**src/rtl/arb_mux_pkg.sv**
```systemverilog
// arb_mux_pkg: shared definitions for the arbitrating multiplexer.
// Channel IDs name the requesters wired to the shared memory/bus port.
package arb_mux_pkg;

    typedef enum logic [1:0] {
        CH_IFETCH = 2'd0,
        CH_DMEM   = 2'd1,
        CH_DEBUG  = 2'd2
    } chan_id_e;

endpackage

```
**src/rtl/arb_mux_if.sv**
```systemverilog
// arb_mux_if: per-channel request handshakes plus the single output handshake.
// The slave modport is the arbiter's view; master is the requester/consumer side.
interface arb_mux_if #(
    parameter int WIDTH    = 32,
    parameter int CHANNELS = 4
);
    localparam int CW = $clog2(CHANNELS);

    logic [CHANNELS-1:0]       in_valid;
    logic [CHANNELS*WIDTH-1:0] in_data;
    logic [CHANNELS-1:0]       in_ready;
    logic                      out_valid;
    logic [WIDTH-1:0]          out_data;
    logic [CW-1:0]             out_chan;
    logic                      out_ready;

    modport slave (
        input  in_valid, in_data, out_ready,
        output in_ready, out_valid, out_data, out_chan
    );

    modport master (
        output in_valid, in_data, out_ready,
        input  in_ready, out_valid, out_data, out_chan
    );

endinterface

```
**src/rtl/arb_mux_rr_pick.sv**
```systemverilog
// rr_pick: combinational rotating priority picker.
// Rotates the request vector right by base so the preferred channel lands at
// bit 0, isolates the lowest set bit, then rotates the result back.
module rr_pick
    import arb_mux_pkg::*;
#(
    parameter int N  = 4,
    parameter int CW = $clog2(N)
) (
    input  logic [N-1:0]  req,
    input  logic [CW-1:0] base,
    output logic [N-1:0]  grant
);

    logic [N-1:0] rot;
    logic [N-1:0] rot_gnt;

    // Rotate, pick lowest set bit (x & -x), rotate back.
    always_comb begin
        rot     = N'({req, req} >> base);
        rot_gnt = rot & (~rot + N'(1));
        grant   = N'(({rot_gnt, rot_gnt} << base) >> N);
    end

endmodule

```
**src/rtl/arb_mux.sv**
```systemverilog
// arb_mux: N-channel arbitrating mux with a one-beat registered output stage.
// Define ARB_MUX_RR_EN for round-robin arbitration; otherwise the lowest-index
// valid channel always wins and no rotating pointer is built.
module arb_mux
    import arb_mux_pkg::*;
#(
    parameter int WIDTH    = 32,
    parameter int CHANNELS = 4
) (
    input logic     clk,
    input logic     rst,
    arb_mux_if.slave bus
);

    localparam int CW = $clog2(CHANNELS);

    logic                load;
    logic                xfer;
    logic [CW-1:0]       base;
    logic [CHANNELS-1:0] grant;
    logic [CW-1:0]       grant_idx;
    logic [WIDTH-1:0]    sel_data;

    assign load = !bus.out_valid || bus.out_ready;

`ifdef ARB_MUX_RR_EN
    logic [CW-1:0] ptr;

    // Move the highest-priority slot to the channel after the one just served.
    always_ff @(posedge clk) begin
        if (rst) begin
            ptr <= '0;
        end else if (xfer) begin
            ptr <= (grant_idx == CW'(CHANNELS - 1)) ? '0 : grant_idx + CW'(1);
        end
    end

    assign base = ptr;
`else
    assign base = '0;
`endif

    rr_pick #(
        .N  (CHANNELS),
        .CW (CW)
    ) u_pick (
        .req   (bus.in_valid),
        .base  (base),
        .grant (grant)
    );

    // Grant is a subset of in_valid, so any ready bit means a transfer.
    assign bus.in_ready = (load && !rst) ? grant : '0;
    assign xfer         = |bus.in_ready;

    // Encode the one-hot grant and select the winning payload.
    always_comb begin
        grant_idx = '0;
        sel_data  = '0;
        for (int i = 0; i < CHANNELS; i++) begin
            if (grant[i]) begin
                grant_idx = CW'(i);
                sel_data  = bus.in_data[i*WIDTH +: WIDTH];
            end
        end
    end

    // Output register: refill on transfer, otherwise empty when drained.
    always_ff @(posedge clk) begin
        if (rst) begin
            bus.out_valid <= 1'b0;
            bus.out_data  <= '0;
            bus.out_chan  <= '0;
        end else if (xfer) begin
            bus.out_valid <= 1'b1;
            bus.out_data  <= sel_data;
            bus.out_chan  <= grant_idx;
        end else if (bus.out_ready) begin
            bus.out_valid <= 1'b0;
        end
    end

endmodule
```
**src/flat_wrapper.sv**
```systemverilog
// flat-port wrapper written by rule: the top's interface ports become plain ports
module arb_mux_flat import arb_mux_pkg::*;
#(
    parameter int WIDTH    = 32,
    parameter int CHANNELS = 4
)
  (clk, rst, bus_in_valid, bus_in_data, bus_out_ready, bus_in_ready, bus_out_valid, bus_out_data, bus_out_chan);
  arb_mux_if #(.WIDTH(WIDTH), .CHANNELS(CHANNELS)) bus_i ();
  input logic clk;
  input logic rst;
  input wire logic [$bits(bus_i.in_valid)-1:0] bus_in_valid;
  input wire logic [$bits(bus_i.in_data)-1:0] bus_in_data;
  input wire logic [$bits(bus_i.out_ready)-1:0] bus_out_ready;
  output wire logic [$bits(bus_i.in_ready)-1:0] bus_in_ready;
  output wire logic [$bits(bus_i.out_valid)-1:0] bus_out_valid;
  output wire logic [$bits(bus_i.out_data)-1:0] bus_out_data;
  output wire logic [$bits(bus_i.out_chan)-1:0] bus_out_chan;
  assign bus_i.in_valid = bus_in_valid;
  assign bus_i.in_data = bus_in_data;
  assign bus_i.out_ready = bus_out_ready;
  assign bus_in_ready = bus_i.in_ready;
  assign bus_out_valid = bus_i.out_valid;
  assign bus_out_data = bus_i.out_data;
  assign bus_out_chan = bus_i.out_chan;
  arb_mux #(.WIDTH(WIDTH), .CHANNELS(CHANNELS)) u_core (.clk(clk), .rst(rst), .bus(bus_i));
endmodule
```
**config.mk**
```make
export PLATFORM = ihp-sg13g2
export DESIGN_NAME = arb_mux_flat
export DESIGN_NICKNAME = d
export VERILOG_FILES = /design/src/rtl/arb_mux_pkg.sv /design/src/rtl/arb_mux_if.sv /design/src/rtl/arb_mux_rr_pick.sv /design/src/rtl/arb_mux.sv /design/src/flat_wrapper.sv
export SDC_FILE = /design/constraint.sdc
export NUM_CORES = 1
export LEC_CHECK = 0
export ABC_AREA = 1
export BUFFER_PORTS_ARGS = -buffer_cell sg13g2_buf_2
export CORE_MARGIN = 20
export CORE_UTILIZATION = 25
export CTS_BUF_LIST = sg13g2_buf_8
export DETAILED_ROUTE_END_ITERATION = 10
export HOLD_SLACK_MARGIN = 0.08
export SYNTH_ARGS = -nofsm -noshare
export SYNTH_HDL_FRONTEND = slang
export SYNTH_HIERARCHICAL = 1
export SYNTH_SLANG_ARGS = --single-unit
```
**constraint.sdc**
```tcl
create_clock -name clk -period 1.3 [get_ports clk]
set_clock_uncertainty 0.1 [all_clocks]
set_input_delay 0.13 -clock clk [delete_from_list [all_inputs] [get_ports clk]]
set_output_delay 0.13 -clock clk [all_outputs]
set_load 0.005 [all_outputs]
```
==> flow_summary.toml, run 1 <==
[place]
dpl.hpwl_um = 14800
placedCellCount = 751
io_buffers = 173
finalWeightedCongestion = 0.593

[power_and_ir_drop]
ir_drop_mv = 4.03
seqPwrFrac_pct = 43.3
share_comb_of_total_power_pct = 35.1
p_clk_share_pct = 21.6
intPower_uw = 2920
p_sw_share_pct = 26.1
totalPowerFinal_uw = 3960
powerDensity_nw_per_um2 = 421
total_leakage_power_uw = 1.01
p_sw_uw = 1030

[setup_path]
r2r_slack_ps = 250
crit-reg2reg-launch = "u_core/bus.out_valid$_SDFFE_PP0P_"
end_kind = "flip-flop"
r2r_cells = 7
cp.arrival_ps = 1360
worstSetupStartpoint = "bus_in_valid[0]"
worstSetupStartpointType = "input pin"
required_ps = 1260
cp_max_fo = 8
critPathKind = "input pin to flip-flop"
crit_end = "u_core/bus.out_data[12]$_SDFFE_PP0P_"
r2r-end = "u_core/bus.out_chan[0]$_SDFFE_PP0P_"

[yosys]
synth_common_cells = "nand2_2 (183), nand2_1 (112), nor2b_1 (65), nand3_1 (45), dfrbpq_1 (35)"
synth_area_um2 = 6270
synth_comb_area_leader = "simple AND/OR/NAND/NOR gates"
synthSimpleGateAreaFrac_pct = 62.5
yosysTopAreaCellShare_pct = 31.8
synth-seq-cells = 35
netlist_instances = 497
ys_warn_count = 5
synth_area_leaders = "nand2_2 (32%), dfrbpq_1 (27%), nand2_1 (13%)"
synthXorXnorAreaFrac_pct = 0
seq_area_frac_synth_pct = 27.4
avgSynthCellArea_um2 = 12.6
synth.most_common_cell = "nand2_2"
synthMuxAreaShare_pct = 0
synth_top_cell_by_area = "nand2_2"
synth_top_flop_cell = "dfrbpq_1"
synth_compound_area_share_pct = 0.434
yosysUniqueCellTypes = 22

[final_layout]
syn_to_final_growth_pct = 50.2
final_nets = 919
antenna_cells = 0
fin_util_pct = 38.5
final_cells = 787
drive_above_1_share_pct = 57.3

[status]
violations = "setup timing"
status = "finished with violations"

[floorplanning]
die-width_um = 198
die-height_um = 198
initial_core_util_pct = 25.6
ios = 174
die_area_um2 = 39300
row_count = 41
core_um2 = 24500
tap_cells = 0

[clock_tree]
cts_sinks = 35
cts_buffers = 9
path_clk_slew_ps = 30
clk_latency_ps = 170
clockBufferDepth = 2
clk_root_buffer_cell = "buf_8"
htree_levels = 3
cts_tree = "built"

[grt]
grt_pass1_wl_um = 26600
grt_overflow = 0
antenna_found_initial = 0
grt_max_degree = 10
track_usage_pct = 6.05
grt_pass1_vias = 3965

[detailed_routing]
routed_wl_um = 17800
postRouteAntennaNets = 0
wire_per_inst_um = 22.7
avgViaCountPerCell = 4.53
drc = 0
dr.first_iter.drc_count = 102
dr.pass1.iters = 4
num_vias = 3569

[timing]
drv_fanout = 0
tightest_slew_ps = 225
fmax_ghz = 0.712
drv_slew = 0
final-hold-violation-count = 0
slew_headroom_pct = 91.0
fin_crit_sh_pct = 108
rsz0062_at_grt = "true"
setup_slack_ps = -104
fin_crit_ps = 1400
finalSetupViolCount = 34
fin_setup_tns_ps = -2450

[min_path]
hp-class = "input pin to flip-flop"
hold_depth = 7

[flow_run]
maxCapViolCount = 0
[flip-flops by register name (all words and copies together), names as in the netlist]
| register | cells |
|---|---|
| u_core/bus.out_data | 32 |
| u_core/bus.out_chan | 2 |
| u_core/bus.out_valid | 1 |
[layout make-up]
cell class                 count  area [µm²]
clock buffer                   9         212
clock inverter                 5        27.2
fill                        1631       15100
inverter                      10         120
multi-input combinational    421        4040
sequential                    35        1710
tie                           37         269
timing repair buffer         270        3030
[metrics by stage]
step                worst slack, ps  hold slack (ps)  instance area, µm²
finish                         -104              165                9410
global placement               -253              172                8690
floorplan                     -23.3             82.7                6610
CTS                           -44.0              154                9120
detailed placement             -277              172                8690
global route                   -208              164                9410
[layout by cell type, fill, tap and decap left out, drive strengths merged]
cell type    count
nor3             1
inv             15
tielo            2
nor2b           65
dfrbpq          35
nand2          295
buf            277
nand3           45
nand4            1
tiehi           35
nand2b           2
dlygate4sd3      2
a21oi            3
nor2             9
[cell families (layout without fill, tap and decap cells)]
family,after synthesis,after routing
AND/OR/NAND/NOR,418,418
buffers and inverters,39,294
flip-flops,35,35
AO/OA/AOI/OAI,3,3
other,2,37
[worst max-delay path, stage by stage]
cell and delay, ps:
buf_16 60, nand2_2 30, nand3_1 100, nand2_2 80, buf_2 90, nand2b_1 80
nand2_2 50, nand3_1 100, nand2_2 60, inv_2 40, nor2_2 100, buf_8 120
buf_16 80, nand2_2 40, nand2_2 40, nand2_2 50, nand2_2 40, nand2_2 50
nand2_2 30
[per-layer routing]
| layer | vias up | track usage (%) | routed length, µm |
|---|---|---|---|
| Metal2 | 1462 | 14.1 | 9360 |
| Metal1 | 2087 | - | - |
| Metal4 | 0 | 0 | 105 |
| Metal3 | 20 | 10.5 | 8360 |
| Metal5 | - | 0 | 0 |
[worst min-delay path by stage]
stage                     from                                   end
6_report       bus_in_data[60]  u_core/bus.out_data[28]$_SDFFE_PP0P_
5_1_grt        bus_in_data[34]   u_core/bus.out_data[2]$_SDFFE_PP0P_
4_1_cts        bus_in_data[60]  u_core/bus.out_data[28]$_SDFFE_PP0P_
3_5_place_dp               rst     u_core/bus.out_valid$_SDFFE_PP0P_
3_3_place_gp               rst   u_core/bus.out_chan[1]$_SDFFE_PP0P_
2_1_floorplan              rst   u_core/bus.out_chan[1]$_SDFFE_PP0P_
[power groups by stage]
stage                     Sequential, µW  Clock [µW]  Combinational (µW)
final                               1710         856                1390
after global routing                1720         924                1530
after CTS                           1720         883                1340
after detailed placement            1730           0                1290
after global placement              1720           0                1290
after floorplan                     1720           0                 755
[what timing repair did]
action,4_1_cts,5_1_grt
setup endpoints to repair,36,39
endpoints found under the hold margin,2,0
pin swaps,18,16
resized for setup,17,30
setup buffers,5,17
hold buffers,2,0
(Power assumes the default switching activity.)
==> run 2: changes to the inputs <==
CELL_PAD_IN_SITES_DETAIL_PLACEMENT = 1   (was not set)
CELL_PAD_IN_SITES_GLOBAL_PLACEMENT = 1   (was not set)
PLACE_DENSITY_LB_ADDON = 0.1   (was not set)
==> flow_summary.toml, run 2 (synthesized netlist as in run 1, its figures left out) <==
[status]
status = "finished with violations"
violations = "setup timing"

[floorplanning]
initial_core_util_pct = 25.6
die-width_um = 198
die-height_um = 198
core_um2 = 24500
die_area_um2 = 39300
tap_cells = 0
ios = 174
row_count = 41

[detailed_routing]
dr.first_iter.drc_count = 126
wire_per_inst_um = 25.8
avgViaCountPerCell = 4.72
dr.pass1.iters = 4
num_vias = 3689
drc = 0
postRouteAntennaNets = 0
routed_wl_um = 20200

[final_layout]
antenna_cells = 0
n_fill_cell = 1864
fin_util_pct = 39.1
drive_above_1_share_pct = 56.6
top_register = "u_core/bus.out_data"
final_cell_mix = "nand2_2 (201), buf_2 (177), nand2_1 (94), nor2b_1 (57), buf_1 (49)"
final_nets = 914
final_area_um2 = 9570
syn_to_final_growth_pct = 52.7
final_cells = 782
largest_register_ffs = 32
top_regs = "u_core/bus.out_data: 32 flops, u_core/bus.out_chan: 2 flops, u_core/bus.out_valid: 1 flops"
final_common_cell = "nand2_2"

[clock_tree]
cts_buffers = 9
path_clk_slew_ps = 30
cts_sinks = 35
clk_root_buffer_cell = "buf_8"
clockBufferDepth = 2
cts_tree = "built"
clk_latency_ps = 180
htree_levels = 3

[place]
placedCellCount = 739
placed_area_um2 = 8460
finalWeightedCongestion = 0.580
io_buffers = 173
dpl.hpwl_um = 17100

[setup_path]
crit_top_cell = "nand2_2"
crit_slowest_cell = "nor2_2"
crit_family = "simple AND/OR/NAND/NOR gates"
critPathKind = "input pin to flip-flop"
crit-reg2reg-launch = "u_core/bus.out_valid$_SDFFE_PP0P_"
cp_max_fo = 7
r2r_cells = 7
critPathBufInv = 5
slowest_delay_ps = 120
cp.arrival_ps = 1330
worstSetupStartpointType = "input pin"
critical_path_depth = 19
crit_chain = "buf_16 > nand2_2 > nand3_1 > nand2_2 > inv_2 > nand3_1 > nand2_1 > nand3_1 > nand2_2 > buf_1 > nor2_2 > buf_8 > buf_16 > nand2_2 > nand2_2 > nand2_2 > nand2_2 > nand2_2 > nand2_2"
end_kind = "flip-flop"
worstSetupStartpoint = "bus_in_valid[2]"
r2r_slack_ps = 290
required_ps = 1260

[grt]
grt_pass1_wl_um = 29600
track_usage_pct = 6.86
antenna_found_initial = 0
grt_overflow = 0
grt_pass1_vias = 4209
grt_max_degree = 10

[timing]
whs_ps = 169
drv_fanout = 0
drv_slew = 0
rsz0062_at_grt = "true"
setup_slack_ps = -73.1
fin_crit_ps = 1370
fmax_ghz = 0.728
tightest_slew_ps = 256
finalSetupViolCount = 34
final-hold-violation-count = 0
fin_crit_sh_pct = 106
slew_headroom_pct = 89.8
fin_setup_tns_ps = -1740

[min_path]
hold_depth = 7
hp-class = "input pin to flip-flop"
hold_start = "bus_in_data[36]"

[flow_run]
maxCapViolCount = 0

[power_and_ir_drop]
total_leakage_power_uw = 0.936
ir_drop_mv = 7.66
powerDensity_nw_per_um2 = 423
==> run 2: final cells by class <==
class / instances / area, µm² / area share [%]
Multi-Input combinational cell: 421 / 4050 / 42.3
Timing Repair Buffer: 265 / 3170 / 33.1
Sequential cell: 35 / 1710 / 17.9
Tie cell: 37 / 269 / 2.81
Clock buffer: 9 / 212 / 2.22
Inverter: 10 / 134 / 1.40
Clock inverter: 5 / 27.2 / 0.284
==> run 2: final timing paths <==
kind	endpoint
worst max register to register	u_core/bus.out_chan[0]$_SDFFE_PP0P_
worst min register to register	u_core/bus.out_data[20]$_SDFFE_PP0P_
worst min-delay path	u_core/bus.out_data[4]$_SDFFE_PP0P_
worst max-delay path	u_core/bus.out_data[24]$_SDFFE_PP0P_
==> run 2: timing repair <==
action | 4_1_cts | 5_1_grt
hold buffers | 2 | 0
setup buffers | 11 | 17
hold endpoints to repair | 2 | 0
setup endpoints to repair | 36 | 36
gates resized for setup | 35 | 34
pin swaps | 15 | 35
==> run 2: report_power, final <==
part / internal [µW] / total, µW / switching, µW
Combinational: 782 / 1460 / 675
Clock: 520 / 871 / 351
Sequential: 1660 / 1720 / 53.3
==> run 2: per-stage QoR <==
stage / power (µW) / worst slack, ps
floorplan: 2480 / -23.3
global placement: 2970 / -270
detailed placement: 2990 / -307
CTS: 3980 / -49.4
global route: 4280 / -166
finish: 4050 / -73.1
==> run 2: worst min-delay path, delay by kind of cell <==
kind / cells / cell delay [ps]
simple gates: 6 / 220
buf+inv: 1 / 60
==> run 2: layer usage <==
metal | up-vias | routed length, µm | track usage (%)
Metal5 | - | 0 | 0
Metal4 | 0 | 92 | 0
Metal3 | 15 | 9170 | 11.4
Metal2 | 1593 | 10900 | 16.6
Metal1 | 2081 | - | -
==> run 3: changes to the inputs <==
CELL_PAD_IN_SITES_DETAIL_PLACEMENT = 0   (was 1)
PLACE_DENSITY_LB_ADDON = 0.3   (was 0.1)
SYNTH_HIERARCHICAL = not set   (was 1)
==> flow_summary.toml, run 3 <==
[place]
finalWeightedCongestion = 0.564
io_buffers = 173
placed_area_um2 = 6990
dpl.hpwl_um = 13700

[power_and_ir_drop]
total_leakage_power_uw = 0.782
ir_drop_mv = 2.53
totalPowerFinal_uw = 3180
powerDensity_nw_per_um2 = 439

[setup_path]
critPathKind = "flip-flop to flip-flop"
crit_chain = "nor2b_1 > nor2_2 > nand2_2 > buf_8 > buf_1 > o21ai_1 > nor2b_2"
end_kind = "flip-flop"
critPathBufInv = 2
slowest_delay_ps = 190
crit_family = "simple AND/OR/NAND/NOR gates"
required_ps = 1260
crit_slowest_cell = "nor2b_1"
worstSetupStartpointType = "flip-flop"
cp_max_fo = 6
cp.arrival_ps = 1080

[clock_tree]
htree_levels = 3
cts_sinks = 35
path_clk_slew_ps = 30
cts_hold_buf = 0
clk_root_buffer_cell = "buf_8"
post_cts_resized = 0
clockBufferDepth = 2
cts_tree = "built"
cts_buffers = 9
clk_latency_ps = 170
cts_setup_buffers = 0

[floorplanning]
die-width_um = 182
die_area_um2 = 33200
die-height_um = 182
ios = 174
tap_cells = 0
row_count = 36
core_um2 = 19300
initial_core_util_pct = 26.2

[flow_run]
maxCapViolCount = 0

[final_layout]
top_register = "u_core.bus.out_data"
n_fill_cell = 1364
syn_to_final_growth_pct = 42.7
final_area_um2 = 7230
final_nets = 778
largest_register_ffs = 32
antenna_cells = 0
top_regs = "u_core.bus.out_data: 32 flops, u_core.bus.out_chan: 2 flops, u_core.bus.out_valid: 1 flops"
final_cell_mix = "buf_2 (181), nor2b_1 (102), nand2_1 (97), inv_1 (45)"
final_common_cell = "buf_2"
drive_above_1_share_pct = 37.6

[detailed_routing]
postRouteAntennaNets = 0
drc = 0
wl_metal4_um = 100
wire_per_inst_um = 24.3
routed_wl_um = 15700
avgViaCountPerCell = 4.65
dr.pass1.iters = 4
dr.first_iter.drc_count = 74
num_vias = 3003
wl_metal3_um = 7010
top_layer_used = "Metal4"
wl_metal2_um = 8580

[yosys]
avgSynthCellArea_um2 = 12.4
synth_top_flop_cell = "dfrbpq_1"
ys_warn_count = 1
yosysTopAreaCellShare_pct = 33.9
yosysUniqueCellTypes = 18
synth_top_cell_by_area = "dfrbpq_1"
synth_area_leaders = "dfrbpq_1 (34%), nor2b_1 (18%), nand2_1 (14%)"
seq_area_frac_synth_pct = 33.9
synth-seq-cells = 35
synth_common_cells = "nor2b_1 (102), nand2_1 (97), inv_1 (40), dfrbpq_1 (35), o21ai_1 (33)"
synth.most_common_cell = "nor2b_1"
netlist_instances = 408
synth_area_um2 = 5060

[timing]
fin_setup_tns_ps = 0
fin_crit_ps = 1120
fin_crit_sh_pct = 86.3
whs_ps = 134
final-hold-violation-count = 0
fmax_ghz = 0.892
tightest_slew_ps = 195
rsz0062_at_grt = "false"
slew_headroom_pct = 92.2
drv_slew = 0
drv_fanout = 0
finalSetupViolCount = 0

[grt]
antenna_found_initial = 0
grt_overflow = 0
grt_pass1_vias = 3468
track_usage_pct = 6.52
grt_max_degree = 9
grt_pass1_wl_um = 24100

[status]
status = "finished, final reports clean"

[min_path]
hp-class = "input pin to flip-flop"
## run 3: cell count changes after synthesis, sizes merged
cell    before  now
tielo        1    0
nand2b       2    0
nor2b       65  130
buf         29   25
nand2      295  100
nor2         9    5
inv         10   40
nand3       45    3
nand4        1    0
o21ai        0   33
nor3         1   33
## run 3: per-layer routing
metal	vias up	GRT usage [%]
Metal1	1711	-
Metal2	1278	15.9
Metal3	14	10.7
Metal4	0	0
Metal5	-	0
## run 3: path summary, 6_finish.rpt
kind	start	to	slack [ps]	depth (start not counted)
setup / recovery	u_core.bus.out_valid$_SDFFE_PP0P_	u_core.bus.out_data[7]$_SDFFE_PP0P_	180	7
hold / removal	bus_out_ready	u_core.bus.out_valid$_SDFFE_PP0P_	130	4
setup reg to reg	u_core.bus.out_valid$_SDFFE_PP0P_	u_core.bus.out_data[7]$_SDFFE_PP0P_	180	7
hold reg to reg	u_core.bus.out_chan[1]$_SDFFE_PP0P_	u_core.bus.out_chan[1]$_SDFFE_PP0P_	190	2
## run 3: cell type report
type                            instances  area, µm²  share of cell area [%]
Multi-Input combinational cell        307       2790                    38.7
Timing Repair Buffer                  215       2010                    27.8
Sequential cell                        35       1710                    23.7
Tie cell                               35        254                    3.51
Inverter                               40        218                    3.01
Clock buffer                            9        212                    2.94
Clock inverter                          5       27.2                   0.377
## run 3: kinds of logic (layout without fill, tap and decap cells)
group,after synthesis,in the layout,synth area share (%)
compound gates,36,36,6.45
buf+inv,65,269,10.8
other cells,1,35,0.143
simple gates,271,271,48.7
flops,35,35,33.9
## run 3: power breakdown
part / internal (µW) / switching [µW] / total (µW)
combinational: 408 / 299 / 707
clock: 519 / 310 / 829
sequential: 1600 / 39.2 / 1640
## run 3: through the flow
step,utilization (%),cells,setup WS (ps)
final,37.4,646,179
after global routing,37.4,646,74.1
after CTS,37.4,646,157
after detailed placement,36.1,632,31.2
after global placement,36.1,632,33.9
after floorplan,-,442,316
## run 3: worst min-delay path, cell delays in order
cell     delay (ps)
buf_2            50
nor2b_1          60
inv_1            60
a21oi_1          60
